===== src/rtl/mux4_rr_arbiter_if.sv =====
// Bundle for the four request/data sources, the grant strobe and the registered
// y/y_valid/y_ready output channel of the round-robin mux arbiter.
interface mux4_rr_arbiter_if #(
    parameter int WIDTH = 6
);
    logic [3:0]       req;
    logic [WIDTH-1:0] a;
    logic [WIDTH-1:0] x;
    logic [WIDTH-1:0] k;
    logic [WIDTH-1:0] z;
    logic [3:0]       gnt;
    logic [WIDTH-1:0] y;
    logic             y_valid;
    logic             y_ready;
    logic [1:0]       sel;
    logic             busy;

    modport master (
        output req, a, x, k, z, y_ready,
        input  gnt, y, y_valid, sel, busy
    );

    modport slave (
        input  req, a, x, k, z, y_ready,
        output gnt, y, y_valid, sel, busy
    );
endinterface


===== src/rtl/mux4_rr_arbiter.sv =====
// Round-robin arbiter with bounded burst ownership feeding a single registered
// valid/ready output stage for the four-way mux datapath.
module mux4_rr_arbiter #(
    parameter int WIDTH     = 6,
    parameter int MAX_BURST = 4
) (
    input logic              clk,
    input logic              rst,
    mux4_rr_arbiter_if.slave bus
);
    typedef enum logic {
        IDLE,
        OWN
    } arbState_t;

    localparam logic [3:0] MAX_CNT = 4'(MAX_BURST);

    arbState_t        r_state;
    arbState_t        w_stateNext;
    logic [1:0]       r_owner;
    logic [1:0]       w_ownerNext;
    logic [1:0]       r_ptr;
    logic [1:0]       w_ptrNext;
    logic [3:0]       r_cnt;
    logic [3:0]       w_cntNext;
    logic [WIDTH-1:0] r_y;
    logic [1:0]       r_sel;
    logic             r_yValid;

    logic             w_take;
    logic             w_keep;
    logic             w_ownerOnly;
    logic [3:0]       w_ownerBit;
    logic [1:0]       w_winner;
    logic [WIDTH-1:0] w_data;

    // First requesting index strictly after 'last', wrapping back to 'last' itself.
    function automatic logic [1:0] rrPick(input logic [3:0] reqs, input logic [1:0] last);
        logic [1:0] pick;
        logic [1:0] idx;
        pick = last;
        for (int i = 3; i >= 0; i--) begin
            idx = last + 2'(i) + 2'd1;
            if (reqs[idx]) pick = idx;
        end
        return pick;
    endfunction

    always_comb begin
        w_take      = (|bus.req) & (~r_yValid | bus.y_ready) & ~rst;
        w_ownerBit  = 4'b0001 << r_owner;
        w_ownerOnly = (bus.req == w_ownerBit);
        w_keep      = (r_state == OWN) && bus.req[r_owner] &&
                      ((r_cnt < MAX_CNT) || w_ownerOnly);

        if (r_state == IDLE) begin
            w_winner = rrPick(bus.req, r_ptr);
        end else if (w_keep) begin
            w_winner = r_owner;
        end else begin
            // An owner that used up its burst is skipped whenever anyone else waits.
            w_winner = rrPick(bus.req & ~w_ownerBit, r_owner);
        end

        case (w_winner)
            2'd0:    w_data = bus.a;
            2'd1:    w_data = bus.x;
            2'd2:    w_data = bus.k;
            default: w_data = bus.z;
        endcase
    end

    always_comb begin
        w_stateNext = r_state;
        w_ownerNext = r_owner;
        w_ptrNext   = r_ptr;
        w_cntNext   = r_cnt;

        if (w_take) begin
            w_stateNext = OWN;
            w_ownerNext = w_winner;
            w_ptrNext   = w_winner;
            if (w_keep) begin
                w_cntNext = (r_cnt >= MAX_CNT) ? 4'd1 : r_cnt + 4'd1;
            end else begin
                w_cntNext = 4'd1;
            end
        end else if ((bus.req == 4'd0) && (r_state == OWN)) begin
            w_stateNext = IDLE;
            w_ptrNext   = r_owner;
        end
    end

    always_ff @(posedge clk) begin
        if (rst) begin
            r_state  <= IDLE;
            r_owner  <= 2'd0;
            r_ptr    <= 2'd3;
            r_cnt    <= 4'd0;
            r_y      <= '0;
            r_sel    <= 2'd0;
            r_yValid <= 1'b0;
        end else begin
            r_state <= w_stateNext;
            r_owner <= w_ownerNext;
            r_ptr   <= w_ptrNext;
            r_cnt   <= w_cntNext;
            if (w_take) begin
                r_y      <= w_data;
                r_sel    <= w_winner;
                r_yValid <= 1'b1;
            end else if (r_yValid && bus.y_ready) begin
                r_yValid <= 1'b0;
            end
        end
    end

    assign bus.gnt     = w_take ? (4'b0001 << w_winner) : 4'b0000;
    assign bus.y       = r_y;
    assign bus.sel     = r_sel;
    assign bus.y_valid = r_yValid;
    assign bus.busy    = (r_state == OWN);

endmodule


===== src/flat_wrapper.sv =====
// flat-port wrapper written by rule: the top's interface ports become plain ports
module mux4_rr_arbiter_flat 
#(
    parameter int WIDTH     = 6,
    parameter int MAX_BURST = 4
)
  (clk, rst, bus_req, bus_a, bus_x, bus_k, bus_z, bus_y_ready, bus_gnt, bus_y, bus_y_valid, bus_sel, bus_busy);
  mux4_rr_arbiter_if #(.WIDTH(WIDTH)) bus_i ();
  input logic clk;
  input logic rst;
  input wire logic [$bits(bus_i.req)-1:0] bus_req;
  input wire logic [$bits(bus_i.a)-1:0] bus_a;
  input wire logic [$bits(bus_i.x)-1:0] bus_x;
  input wire logic [$bits(bus_i.k)-1:0] bus_k;
  input wire logic [$bits(bus_i.z)-1:0] bus_z;
  input wire logic [$bits(bus_i.y_ready)-1:0] bus_y_ready;
  output wire logic [$bits(bus_i.gnt)-1:0] bus_gnt;
  output wire logic [$bits(bus_i.y)-1:0] bus_y;
  output wire logic [$bits(bus_i.y_valid)-1:0] bus_y_valid;
  output wire logic [$bits(bus_i.sel)-1:0] bus_sel;
  output wire logic [$bits(bus_i.busy)-1:0] bus_busy;
  assign bus_i.req = bus_req;
  assign bus_i.a = bus_a;
  assign bus_i.x = bus_x;
  assign bus_i.k = bus_k;
  assign bus_i.z = bus_z;
  assign bus_i.y_ready = bus_y_ready;
  assign bus_gnt = bus_i.gnt;
  assign bus_y = bus_i.y;
  assign bus_y_valid = bus_i.y_valid;
  assign bus_sel = bus_i.sel;
  assign bus_busy = bus_i.busy;
  mux4_rr_arbiter #(.WIDTH(WIDTH), .MAX_BURST(MAX_BURST)) u_core (.clk(clk), .rst(rst), .bus(bus_i));
endmodule

===== config.mk =====
export PLATFORM = asap7
export DESIGN_NAME = mux4_rr_arbiter_flat
export DESIGN_NICKNAME = d
export VERILOG_FILES = /design/src/rtl/mux4_rr_arbiter_if.sv /design/src/rtl/mux4_rr_arbiter.sv /design/src/flat_wrapper.sv
export SDC_FILE = /design/constraint.sdc
export NUM_CORES = 1
export LEC_CHECK = 0
export BUFFER_PORTS_ARGS = -buffer_cell BUFx2_ASAP7_75t_R
export CAP_MARGIN = 20
export CORE_UTILIZATION = 49
export CORNER = BC
export DETAILED_ROUTE_END_ITERATION = 10
export PLACE_DENSITY = 0.76
export REMOVE_ABC_BUFFERS = 1
export SYNTH_ARGS = -nofsm -noshare
export SYNTH_HDL_FRONTEND = slang
export SYNTH_SLANG_ARGS = --single-unit
export TNS_END_PERCENT = 100

===== constraint.sdc =====
# times in ps, capacitances in fF
create_clock -name clk -period 340 [get_ports clk]
set_input_delay 51 -clock clk [delete_from_list [all_inputs] [get_ports clk]]
set_output_delay 51 -clock clk [all_outputs]
set_load 1 [all_outputs]

Word level (Yosys, flattened, before mapping)
Cells that the tools add are included.

storage, ports and cells
  flip-flop bits (word level) = 16
  input bits = 31

operators by class
  add/subtract/negate cells = 13
  order comparisons = 11
  equal/unequal tests = 3
  shift operators = 2
  muxes and demuxes = 38
  bitwise logic cells = 7
  reduce and logical (&&, ||, !) cells = 10

operators by type and width
  operator                                                           number
  less-than comparator 2 x 3 -> 1 bit, second input constant         9
  two-way mux 2 bit                                                  12
  binary-select mux 1 bit (select 2 bit)                             9
  case mux 6 bit (3 select lines)                                    1
  adder 2 x 1 -> 2 bit, second input constant                        8
  two-way mux 1 bit                                                  13
  two-way mux 4 bit                                                  3
  adder 2 bit, second input constant                                 4
  << shifter 1 x 2 -> 4 bit, first input constant                    2
  adder 4 x 1 -> 4 bit, second input constant                        1
  bitwise AND 4 bit                                                  1
  equality test 4 bit                                                1
  greater-or-equal comparator 4 x 3 -> 1 bit, second input constant  1
  logical AND 1 bit                                                  4
  logical NOT 4 bit                                                  1
  less-than comparator 4 x 3 -> 1 bit, second input constant         1
  NOT 4 bit                                                          1
  nonzero test 2 bit                                                 2
  OR reduction 4 bit                                                 1
  bitwise AND 1 bit                                                  2
  equality test 2 x 1 -> 1 bit, second input constant                1
  equality test 2 bit, second input constant                         1
  logical NOT 2 bit                                                  1
  NOT 1 bit                                                          2
  2 further kinds                                                    2

Depth between registers and ports, before layout
Gate-level depths: netlist (run 1).

  depth in word-level cells = 13
  gate-level depth with buffers = 10
  mapped depth without buffers = 8

Worst setup path after synthesis (run 1)
Ideal clock, no wire load.

  path kind = input -> output
  start = in bus_req[1]
  end = out bus_gnt[0]
  data arrival time = 231.8 ps
  path slack = 57.2 ps
  stages = 9
  buffers on the path = 1
  path through = BUFx4f -> OR3x1 -> OR4x1 -> AND3x1 -> OR4x1 -> AND3x2 -> NAND2x1 -> INVx1 -> AND2x2

between the ends
  cells in the longest elaborated chain, start to end = 11
  elaborated cells on any way between the ends = 38
  classes of those cells = eq/ne: 1; shift: 1; mux: 29; bitwise: 3; reduce/logical: 4

ends and longest elaborated chain
  what                                     line                    text
  start, declared                          flat_wrapper.sv:11      input wire logic [$bits(bus_i.req)-1:0] bus_req;
  bitwise AND 4 bit                        mux4_rr_arbiter.sv:62   w_winner = rrPick(bus.req & ~w_ownerBit, r_owner);
  binary-select mux 1 bit (select 2 bit)   mux4_rr_arbiter.sv:44   if (reqs[idx]) pick = idx;
  two-way mux 1 bit (not written as such)  mux4_rr_arbiter.sv:44
  two-way mux 2 bit (4 in a row)           mux4_rr_arbiter.sv:44
  two-way mux 2 bit                        mux4_rr_arbiter.sv:58   end else if (w_keep) begin
  two-way mux 2 bit                        mux4_rr_arbiter.sv:56   if (r_state == IDLE) begin
  << shifter 1 x 2 -> 4 bit                mux4_rr_arbiter.sv:118  assign bus.gnt = w_take ? (4'b0001 << w_winner) : 4'b0000;
  two-way mux 4 bit (*)                    mux4_rr_arbiter.sv:118
  end, declared                            flat_wrapper.sv:17      output wire logic [$bits(bus_i.gnt)-1:0] bus_gnt;

Every way passes the cells marked *; elsewhere a longest branch is shown, timed or not. The select of a mux whose other input is x is not followed.

Worst setup path in the final report (run 1)
  start = reg u_core.r_owner[1]
  end = out bus_gnt[0]

between the ends
  cells in the longest elaborated chain, start to end = 13
  elaborated cells on any way between the ends = 31
  classes of those cells = add/sub: 6; eq/ne: 1; shift: 2; mux: 17; bitwise: 2; reduce/logical: 3

ends and longest elaborated chain
  what                                                 line                    text
  start, declared                                      mux4_rr_arbiter.sv:20   logic [1:0] r_owner;
  start signal, assigned                               mux4_rr_arbiter.sv:105  r_owner <= w_ownerNext;
  branches (longest 9 deep; another with adder 2 bit)  --
  two-way mux 2 bit (*)                                mux4_rr_arbiter.sv:58
  two-way mux 2 bit (*)                                mux4_rr_arbiter.sv:56
  << shifter 1 x 2 -> 4 bit (*)                        mux4_rr_arbiter.sv:118
  two-way mux 4 bit (*)                                mux4_rr_arbiter.sv:118

Mark *: on every way between the ends. The select of a mux whose other input is x is not followed.

==> summary.txt, run 1 <==
Clocking
  • Clock-pin transition on the worst setup and hold timing paths: 20 ps
  • Clock tree from TritonCTS: done
  • Clock latency at the later pin of the worst-skew pair: 31 ps
  • Clk sink count: 15
  • TritonCTS buffer count: 3
  • Post-CTS setup buffer count: 0
  • Longest Clk Path Bufs: 2
  • Clock root buffer: BUFx2_ASAP7_75t_R
  • Count of hold buffers inserted by post-cts repair: 0
  • Number of H-tree branching levels: 1

Die
  • Horizontal extent of the die: 8.41 µm
  • Effective utilization at floorplan: between 50% and 60%
  • Die Outline Area: between 70 and 80 µm²
  • Die height: approximately 8.4 µm
  • Core Footprint: about 40 µm²
  • Number of placement rows: 23
  • Number of placed I/O pins: between 40 and 50

Worst setup path
  • Cell Chain, Critical Path: INVx1 -> OA211x2 -> OR3x1 -> OR4x1 -> AND3x2 -> NAND2x1 -> INVx1 -> AND2x2 -> BUFx2
  • Arrival time of data at the critical path endpoint: between 200 and 300 ps
  • Kind of launch point of the worst setup path: flop
  • Most prevalent standard cell on the critical path: INVx1_ASAP7_75t_R
  • Worst setup EP type: output port
  • Critical path's largest stage delay: 57 ps
  • Slowest-stage cell, CP: DFFHQNx2_ASAP7_75t_R
  • WS Path Type: reg2out
  • Worst-path maximum fanout: 9
  • Required time at the worst-slack endpoint: 289 ps

Place
  • Post-DP Area: 23.8 µm²
  • Routability congestion estimate: 0.521
  • Port Buffers: 44
  • Post-DP HPWL: 377 µm
  • Worst slack after detailed placement: about 31 ps

Cells and area
  • Post-route design area: 24.1 µm²
  • Most frequent cells in the layout: BUFx2_ASAP7_75t_R (48), INVx1_ASAP7_75t_R (22), AND3x1_ASAP7_75t_R (21), OA21x2_ASAP7_75t_R (17)
  • Final net count: 248
  • Number of antenna cells inserted: 0
  • Area Overhead vs Synth: 19.4%
  • Fraction of layout cells with a size suffix above 1: 43.5%
  • Commonest non-fill, non-tap cell in the layout: BUFx2_ASAP7_75t_R
  • Fillers: around 240

Synthesis
  • Cells after Synth: 176
  • Average footprint of a synthesized cell: 0.115 µm²
  • Number of different library cells in the post-synthesis netlist: 28
  • Area of the mapped netlist: between 20 and 25 µm²
  • Yosys Warn Count: 1
  • Sequential share of the synthesized area: around 22%
  • Fraction of registers with async set/reset: 0%
  • Leading register cell type out of synthesis: DFFHQNx1_ASAP7_75t_R
  • Number of synthesized register bits: 15

Timing
  • Fmax: about 3 GHz
  • Count of pins over their slew limit: 0
  • Post-route fraction of the period consumed by the critical path: 97.4%
  • Finish-stage setup viols: 0
  • Final critical-path setup slack: just under 9 ps
  • Final Hold Vio Count: 0
  • Fin crit period: between 300 and 400 ps
  • Tightest Pin Transition: 75.1 ps
  • Unrepaired setup endpoints after global routing: no
  • Post-route worst hold slack: around 32 ps
  • Max-slew headroom at the worst pin: 76.5%
  • Total negative slack: 0 ps
  • Final Skew: between 2 and 2.5 ps

Outcome
  • Outcome: completed

GRT
  • Total overflow reported by the global router: 0
  • Via count of the first global-routing pass: ~1700
  • Global-route wire length before repair: around 730 µm
  • Total routing resource utilization after global routing: roughly 7.9%
  • Pin count of the biggest net entering global routing: 14

Routing
  • Vias per cell: about 6.7
  • Number of remaining DRC errors: 0
  • Routed length on M3: around 220 µm
  • Number of design-rule violations left by the first detailed-router iteration: 35
  • Overall via count from detail_route: about 1800
  • Routed M4 length: 32 µm
  • Overall routed net length: approximately 450 µm
  • Wire length per cell after detailed routing: 1.70 µm
  • M2 layer wirelength in the final routing: between 150 and 200 µm
  • DRT Pass-1 Iters: 2
  • Number of antenna-violating nets in the routed design: 0

Pwr
  • Leakage power of the design: about 14 nW
  • Worst IR Drop VDD: 2510 µV
  • Total Power Consumption: between 0.2 and 0.3 mW
  • Power per Cell Area: approximately 11000 nW/µm²

Run
  • Number of maximum-capacitance constraint violations: 0

Worst hold path
  • Worst min-delay path class: in2reg
state kept, by name, indices dropped and copies added, names as in the netlist:
name                flops
u_core.bus.busy         1
u_core.r_owner          2
u_core.r_cnt            3
u_core.bus.y            6
u_core.r_ptr            2
u_core.bus.y_valid      1
synthesized netlist by cell type, types with 4 or more instances:
| cell type | number | area share [%] |
|---|---|---|
| OA21x2_ASAP7_75t_R | 17 | 8.6 |
| AO221x2_ASAP7_75t_R | 4 | 3.2 |
| NOR2x1_ASAP7_75t_R | 12 | 5.2 |
| AND3x1_ASAP7_75t_R | 21 | 9.1 |
| BUFx6f_ASAP7_75t_R | 4 | 2.9 |
| OR4x1_ASAP7_75t_R | 4 | 2.0 |
| NAND2x1_ASAP7_75t_R | 11 | 4.8 |
| AND2x2_ASAP7_75t_R | 8 | 3.5 |
| NOR3x1_ASAP7_75t_R | 4 | 3.2 |
| OA211x2_ASAP7_75t_R | 7 | 4.0 |
| AO21x1_ASAP7_75t_R | 13 | 5.6 |
| OR3x1_ASAP7_75t_R | 6 | 2.6 |
| INVx1_ASAP7_75t_R | 22 | 4.8 |
| DFFHQNx1_ASAP7_75t_R | 15 | 22 |
| AO221x1_ASAP7_75t_R | 4 | 2.9 |
where the power goes:
| part | switching (mW) | internal (mW) |
|---|---|---|
| registers | 0.00988 | 0.0821 |
| clock network | 0.0210 | 0.0157 |
| logic | 0.0592 | 0.0657 |
cell type report:
class	count	area (µm²)	area share, %
Multi-Input combinational cell	128	13.6	56.5
Clock buffer	4	0.292	1.21
Sequential cell	15	4.40	18.3
Tap cell	46	1.34	5.57
Timing Repair Buffer	47	3.47	14.4
Inverter	22	0.962	4.00
routing by layer:
layer / up-vias / global-route usage, % / share of wire, %
M1: 712 / - / -
M2: 911 / 16.7 / 36
M3: 106 / 16.5 / 48
M4: 33 / 0.960 / 7.2
M5: 0 / 4.47 / 8.3
M6: 0 / 0 / 0
M7: - / 0 / 0
worst max-delay path, delay by kind of cell (launching register included):
| family | cells | cell delay (ps) |
|---|---|---|
| flops | 1 | 57 |
| simple gates | 5 | 109 |
| compound gates | 1 | 36 |
| buf+inv | 3 | 43 |
through the flow:
| stage | instances | util [%] |
|---|---|---|
| floorplan | 165 | - |
| global route | 262 | 60.8 |
| global placement | 258 | 60.0 |
| detailed placement | 258 | 60.0 |
| CTS | 262 | 60.8 |
| finish | 262 | 60.8 |
final timing paths:
path	cells past startpoint	slack, ps	start	endpoint
worst max-delay path	9	9	u_core.r_owner[1]$_SDFFE_PP0P_	bus_gnt[0]
worst max register to register	9	75	u_core.r_owner[1]$_SDFFE_PP0P_	u_core.bus.y[1]$_SDFFE_PP0P_
worst min register to register	1	41	u_core.r_cnt[1]$_SDFFE_PP0P_	u_core.r_cnt[1]$_SDFFE_PP0P_
worst min-delay path	2	32	rst	u_core.r_cnt[1]$_SDFFE_PP0P_
timing repair:
item | CTS | global route
hold endpoints to repair | 0 | 0
resized for setup | 0 | 2
setup endpoints to repair | 0 | 3
cells by family after synthesis:
group	synth area share (%)
simple gates	33.5
compound gates	34.0
buf+inv	10.8
flops	21.7
Note: power is estimated with default switching activity, not from simulation.
==> inputs of run 2 (changes only) <==
==> constraint.sdc (replaced) <==
# times in ps, capacitances in fF
create_clock -name clk -period 340 [get_ports clk]
set_input_delay 51 -clock clk [delete_from_list [all_inputs] [get_ports clk]]
set_output_delay 51 -clock clk [all_outputs]
set_load 2 [all_outputs]
==> summary.txt, run 2 (same netlist as run 1, synthesis figures left out) <==
Clocking
  • Number of H-tree branching levels: 1 (unchanged)
  • Clock tree from TritonCTS: done
  • Count of hold buffers inserted by post-cts repair: 0 (unchanged)
  • Longest Clk Path Bufs: 2 (unchanged)
  • Clock-pin transition on the worst setup and hold timing paths: 21 ps (about the same)
  • Clock root buffer: BUFx2_ASAP7_75t_R
  • TritonCTS buffer count: 3 (unchanged)
  • Clock latency at the later pin of the worst-skew pair: 32 ps (about the same)
  • Clk sink count: 15 (unchanged)

Routing
  • Wire length per cell after detailed routing: 1.71 µm (+0.42%)
  • Overall routed net length: 453 µm (+1.6%)
  • Vias per cell: 6.73 (+0.10%)
  • DRT Pass-1 Iters: 5 (+3)
  • Number of design-rule violations left by the first detailed-router iteration: 53 (+51%)
  • Number of antenna-violating nets in the routed design: 0 (unchanged)
  • Number of remaining DRC errors: 0 (unchanged)
  • Overall via count from detail_route: 1784 (+1.2%)

Cells and area
  • Area Overhead vs Synth: 21.5%
  • Final net count: 251 (+1.2%)
  • Fillers: 234 (-3.7%)
  • Area of all sequential standard cells: 4.40 µm² (unchanged)
  • Commonest non-fill, non-tap cell in the layout: BUFx2_ASAP7_75t_R
  • Number of antenna cells inserted: 0 (unchanged)
  • Final instance count without filler cells: 265 (+1.1%)
  • Combined area of the multi-input logic cells: 13.6 µm² (unchanged)
  • Fraction of layout cells with a size suffix above 1: 44.3% (+0.77 points)
  • Most frequent cells in the layout: BUFx2_ASAP7_75t_R (47), INVx1_ASAP7_75t_R (22), AND3x1_ASAP7_75t_R (21), OA21x2_ASAP7_75t_R (17)
  • Max reg flops: 6 (unchanged)

Worst setup path
  • WS Path Type: reg2out
  • Slowest-stage cell, CP: DFFHQNx2_ASAP7_75t_R
  • Most prevalent standard cell on the critical path: INVx1_ASAP7_75t_R
  • Cell Chain, Critical Path: INVx1 -> OA211x2 -> OR3x1 -> OR4x1 -> AND3x2 -> NAND2x1 -> INVx1 -> AND2x2 -> BUFx2
  • Arrival time of data at the critical path endpoint: 280 ps (about the same)
  • Critical path's largest stage delay: 54 ps (-2 ps)
  • Required time at the worst-slack endpoint: 289 ps (about the same)
  • Worst setup EP type: output port
  • Worst reg2reg path startpoint: u_core.r_owner[1]$_SDFFE_PP0P_
  • Worst-path maximum fanout: 9 (unchanged)
  • Kind of launch point of the worst setup path: flop
  • Launch point of the worst path: u_core.r_owner[1]$_SDFFE_PP0P_

GRT
  • Via count of the first global-routing pass: 1696 (-1.7%)
  • Routing usage on M4: 1.02% (+0.060 points)
  • GR M3 Demand/Resource: 16.6% (+0.093 points)
  • Global-route wire length before repair: 734 µm (+1.2%)
  • Busiest layer in global routing: M2
  • Total overflow reported by the global router: 0 (unchanged)
  • M2 track utilization from global routing: 16.9% (+0.21 points)
  • Total routing resource utilization after global routing: 8.05% (+0.11 points)
  • Pin count of the biggest net entering global routing: 14 (unchanged)

Die
  • Core Footprint: 39.6 µm² (unchanged)
  • Number of placed I/O pins: 45 (unchanged)
  • Die height: 8.41 µm (unchanged)
  • Die Outline Area: 70.8 µm² (unchanged)
  • Horizontal extent of the die: 8.41 µm (unchanged)
  • Effective utilization at floorplan: 51.0% (unchanged)
  • Number of placement rows: 23 (unchanged)

Place
  • Routability congestion estimate: 0.522 (about the same)
  • Inst Count DP: 259 (+0.39%)
  • Port Buffers: 44 (unchanged)
  • Post-DP HPWL: 375 µm (-0.72%)

Timing
  • Fin crit period: 331 ps (-0.111 ps)
  • Unrepaired setup endpoints after global routing: no
  • Fmax: 3.02 GHz (about the same)
  • Total negative slack: 0 ps (unchanged)
  • Max-slew headroom at the worst pin: 80.2% (+3.7 points)
  • Finish-stage setup viols: 0 (unchanged)
  • Final Skew: 2.56 ps (+0.519 ps)
  • Final Hold Vio Count: 0 (unchanged)
  • Count of pins over their slew limit: 0 (unchanged)
  • Tightest Pin Transition: 63.3 ps (-11.8 ps)
  • Post-route fraction of the period consumed by the critical path: 97.3% (about the same)

Pwr
  • Leakage power of the design: 14.8 nW (+3.3%)
  • Pint: 0.181 mW (+11%)
  • Power per Cell Area: 11300 nW/µm² (+7.3%)
  • Combinational cell fraction of total power: 47.8% (-1.5 points)
  • Sequential share of power: 32.7% (-3.6 points)
  • Switching power as a share of total power: 34.6% (-0.93 points)
  • Clock network fraction of total power: 19.5% (+5.0 points)
  • Total Power Consumption: 0.277 mW (+9.2%)
  • Total net switching power: 0.0957 mW (+6.4%)
  • Worst IR Drop VDD: 2540 µV (+1.3%)

Run
  • Number of maximum-capacitance constraint violations: 0 (unchanged)

Worst hold path
  • Hold Crit Start: rst
  • Worst min-delay path class: in2reg

Outcome
  • Outcome: completed
run 2: per-stage QoR:
stage               worst slack, ps  instance area (µm²)  hold slack, ps  utilization (%)
floorplan                      20.0                 18.9            38.8                -
global placement               31.4                 23.8            40.3             60.2
detailed placement             28.3                 23.8            41.1             60.2
CTS                            2.88                 24.3            31.2             61.4
global route                   1.96                 24.5            32.3             61.9
finish                         9.04                 24.5            31.3             61.9
run 2: power by group through the flow:
stage          Clock (mW)  Sequential [mW]  Combinational, mW
2_1_floorplan           0           0.0932             0.0957
3_3_place_gp            0           0.0929              0.129
3_5_place_dp            0           0.0929              0.131
4_1_cts            0.0542           0.0906              0.131
5_1_grt            0.0561           0.0911              0.138
6_report           0.0541           0.0906              0.132
run 2: final cells by class:
class,count,area share (%)
clock buffer,4,1.85
inverter,22,3.93
multi-input combinational,128,55.5
sequential,15,18.0
tap,46,5.48
timing repair buffer,50,15.2
run 2: repair_timing:
action | 4_1_cts | 5_1_grt
setup buffers | 0 | 2
cloned | 0 | 0
setup endpoints to repair | 1 | 2
gates resized for setup | 1 | 1
run 2: worst paths after layout:
| path | end | slack [ps] | cells past startpoint |
|---|---|---|---|
| max | bus_gnt[0] | 9 | 9 |
| min reg2reg | u_core.r_cnt[1]$_SDFFE_PP0P_ | 41 | 1 |
| min | u_core.r_cnt[1]$_SDFFE_PP0P_ | 31 | 2 |
| max reg2reg | u_core.bus.y[4]$_SDFFE_PP0P_ | 76 | 9 |
run 2: worst max-delay path, delay by kind of cell, from the launching register on:
family,cells,cell delay (ps)
and+or+nand+nor,5,110
AOI/OAI and AO/OA,1,36
DFF,1,54
buffers and inverters,3,44
run 2: metal layers:
metal | up-vias | routed length [µm]
M1 | 718 | -
M2 | 911 | 156
M3 | 117 | 225
M4 | 38 | 36
M5 | 0 | 35
M6 | 0 | 0
M7 | - | 0
==> inputs of run 3 (changes only) <==
==> constraint.sdc (replaced) <==
# times in ps, capacitances in fF
create_clock -name clk -period 340 [get_ports clk]
set_input_delay 51 -clock clk [delete_from_list [all_inputs] [get_ports clk]]
set_output_delay 51 -clock clk [all_outputs]
set_load 5 [all_outputs]
==> summary.txt, run 3 (same netlist as run 1, synthesis figures left out) <==
Timing
  • Unrepaired setup endpoints after global routing: no
  • Final critical-path setup slack: 9.85 ps (+0.807 ps)
  • Post-route fraction of the period consumed by the critical path: 97.1% (-0.24 points)
  • Count of pins over their slew limit: 0 (unchanged)
  • Final Skew: 2.18 ps (-0.374 ps)
  • Final Hold Vio Count: 0 (unchanged)
  • Total negative slack: 0 ps (unchanged)
  • Max-slew headroom at the worst pin: 76.2% (-4.0 points)
  • Fmax: 3.03 GHz (+0.24%)
  • Post-route worst hold slack: 30.8 ps (-0.537 ps)
  • Tightest Pin Transition: 76.2 ps (+12.9 ps)
  • Finish-stage setup viols: 0 (unchanged)
  • Fin crit period: 330 ps (-0.807 ps)

Routing
  • Vias per cell: 6.81 (+1.1%)
  • Number of antenna-violating nets in the routed design: 0 (unchanged)
  • Routed length on M3: 228 µm (+1.3%)
  • Wire length per cell after detailed routing: 1.73 µm (+1.4%)
  • Overall via count from detail_route: 1811 (+1.5%)
  • Top Metal Used: M5
  • Overall routed net length: 461 µm (+1.8%)
  • Number of remaining DRC errors: 0 (unchanged)
  • M2 layer wirelength in the final routing: 157 µm (+0.64%)
  • DRT Pass-1 Iters: 4 (-1)
  • Number of design-rule violations left by the first detailed-router iteration: 20 (-62%)
  • Routed M4 length: 38 µm (+5.6%)

Worst setup path
  • Arrival time of data at the critical path endpoint: 279 ps (about the same)
  • Worst reg2reg path startpoint: u_core.r_ptr[0]$_SDFFE_PP1P_
  • Kind of launch point of the worst setup path: flop
  • Required time at the worst-slack endpoint: 289 ps (about the same)
  • Register-to-register setup slack: 72 ps (-5 ps)
  • WS Path Type: reg2out
  • Depth of the worst register-to-register path: 9 (unchanged)
  • Worst-path maximum fanout: 9 (unchanged)
  • FF-to-FF End: u_core.bus.y[4]$_SDFFE_PP0P_
  • Worst setup EP type: output port

Die
  • Core Footprint: 39.6 µm² (unchanged)
  • Die height: 8.41 µm (unchanged)
  • Horizontal extent of the die: 8.41 µm (unchanged)
  • Die Outline Area: 70.8 µm² (unchanged)
  • Effective utilization at floorplan: 51.0% (unchanged)
  • Number of placement rows: 23 (unchanged)
  • Number of placed I/O pins: 45 (unchanged)

Run
  • Number of maximum-capacitance constraint violations: 0 (unchanged)

GRT
  • Total routing resource utilization after global routing: 8.13% (+0.077 points)
  • Total overflow reported by the global router: 0 (unchanged)
  • Global-route wire length before repair: 730 µm (-0.54%)
  • Pin count of the biggest net entering global routing: 14 (unchanged)
  • Via count of the first global-routing pass: 1747 (+3.0%)

Place
  • Routability congestion estimate: 0.517 (-0.94%)
  • Port Buffers: 44 (unchanged)
  • Post-DP HPWL: 375 µm (+0.13%)
  • Worst slack after detailed placement: 25.0 ps (-3.34 ps)

Cells and area
  • Area of all sequential standard cells: 4.40 µm² (unchanged)
  • Final net count: 252 (+0.40%)
  • Combined area of the multi-input logic cells: 13.7 µm² (+0.43%)
  • Most frequent cells in the layout: BUFx2_ASAP7_75t_R (47), INVx1_ASAP7_75t_R (22), AND3x1_ASAP7_75t_R (21), OA21x2_ASAP7_75t_R (17)
  • Fraction of layout cells with a size suffix above 1: 45.0% (+0.71 points)
  • Number of antenna cells inserted: 0 (unchanged)
  • Max reg flops: 6 (unchanged)
  • Area Overhead vs Synth: 22.2%
  • Commonest non-fill, non-tap cell in the layout: BUFx2_ASAP7_75t_R
  • Fillers: 233 (-0.43%)

Clocking
  • Clock-pin transition on the worst setup and hold timing paths: 21 ps (about the same)
  • Clock root buffer: BUFx2_ASAP7_75t_R
  • Clock latency at the later pin of the worst-skew pair: 32 ps (about the same)
  • Clk sink count: 15 (unchanged)
  • Longest Clk Path Bufs: 2 (unchanged)
  • Clock tree from TritonCTS: done
  • TritonCTS buffer count: 3 (unchanged)
  • Number of H-tree branching levels: 1 (unchanged)
  • Count of hold buffers inserted by post-cts repair: 0 (unchanged)

Pwr
  • Worst IR Drop VDD: 2950 µV (+16%)
  • Leakage power of the design: 14.9 nW (+1.2%)
  • Power per Cell Area: 11800 nW/µm² (+4.5%)

Worst hold path
  • Worst min-delay path class: in2reg
  • End point of the worst hold path: u_core.r_cnt[1]$_SDFFE_PP0P_
  • Hold-critical path depth: 2 (unchanged)
  • Hold Crit Start: rst

Outcome
  • Outcome: completed
## run 3: cell type report
class | instances | share of cell area (%)
Multi-Input combinational cell | 128 | 55.4
Inverter | 22 | 3.91
Sequential cell | 15 | 17.9
Timing Repair Buffer | 51 | 15.5
Clock buffer | 4 | 1.83
Tap cell | 46 | 5.44
## run 3: worst max-delay path by stage
| stage | depth (start not counted) | start | end | slack [ps] |
|---|---|---|---|---|
| after floorplan | 8 | u_core.r_owner[1]$_SDFFE_PP0P_ | bus_gnt[0] | 4 |
| after global placement | 10 | bus_req[0] | bus_gnt[0] | 27 |
| after detailed placement | 10 | bus_req[0] | bus_gnt[0] | 25 |
| after CTS | 9 | u_core.r_owner[1]$_SDFFE_PP0P_ | bus_gnt[0] | 2 |
| after global routing | 8 | u_core.r_ptr[0]$_SDFFE_PP1P_ | bus_gnt[2] | 2 |
| final | 10 | u_core.r_owner[1]$_SDFFE_PP0P_ | bus_gnt[2] | 10 |
## run 3: metrics by stage
step           power (mW)  instance area (µm²)  util [%]  cells
2_1_floorplan       0.200                 18.9         -    165
5_1_grt             0.299                 24.6      62.3    266
3_5_place_dp        0.235                 23.8      60.2    259
6_report            0.291                 24.6      62.3    266
4_1_cts             0.288                 24.3      61.5    263
3_3_place_gp        0.233                 23.8      60.2    259
## run 3: timing repair
action | in CTS | in global routing
pin swaps | 0 | 0
gates resized for setup | 2 | 1
endpoints found under the hold margin | 0 | 0
setup endpoints to repair | 3 | 3
setup buffers | 0 | 3
## run 3: where the power goes
part	total [mW]	internal, mW	switching [mW]
Clock	0.0547	0.0317	0.0230
Combinational	0.145	0.0687	0.0764
Sequential	0.0911	0.0821	0.00908
## run 3: worst max-delay path, cell delays in order (launching register included)
cell	delay, ps
DFFHQNx2_ASAP7_75t_R	55
BUFx3_ASAP7_75t_R	21
BUFx3_ASAP7_75t_R	16
AND3x1_ASAP7_75t_R	13
OR4x1_ASAP7_75t_R	30
AO21x1_ASAP7_75t_R	19
NOR3x1_ASAP7_75t_R	10
OR3x1_ASAP7_75t_R	16
AND2x2_ASAP7_75t_R	25
AND3x1_ASAP7_75t_R	19
BUFx2_ASAP7_75t_R	19
## run 3: layer usage
layer | vias to the layer above | track usage (%)
M4 | 38 | 1.26
M2 | 915 | 16.0
M6 | 0 | 0
M1 | 720 | -
M3 | 138 | 17.2
M5 | 0 | 5.04
M7 | - | 0
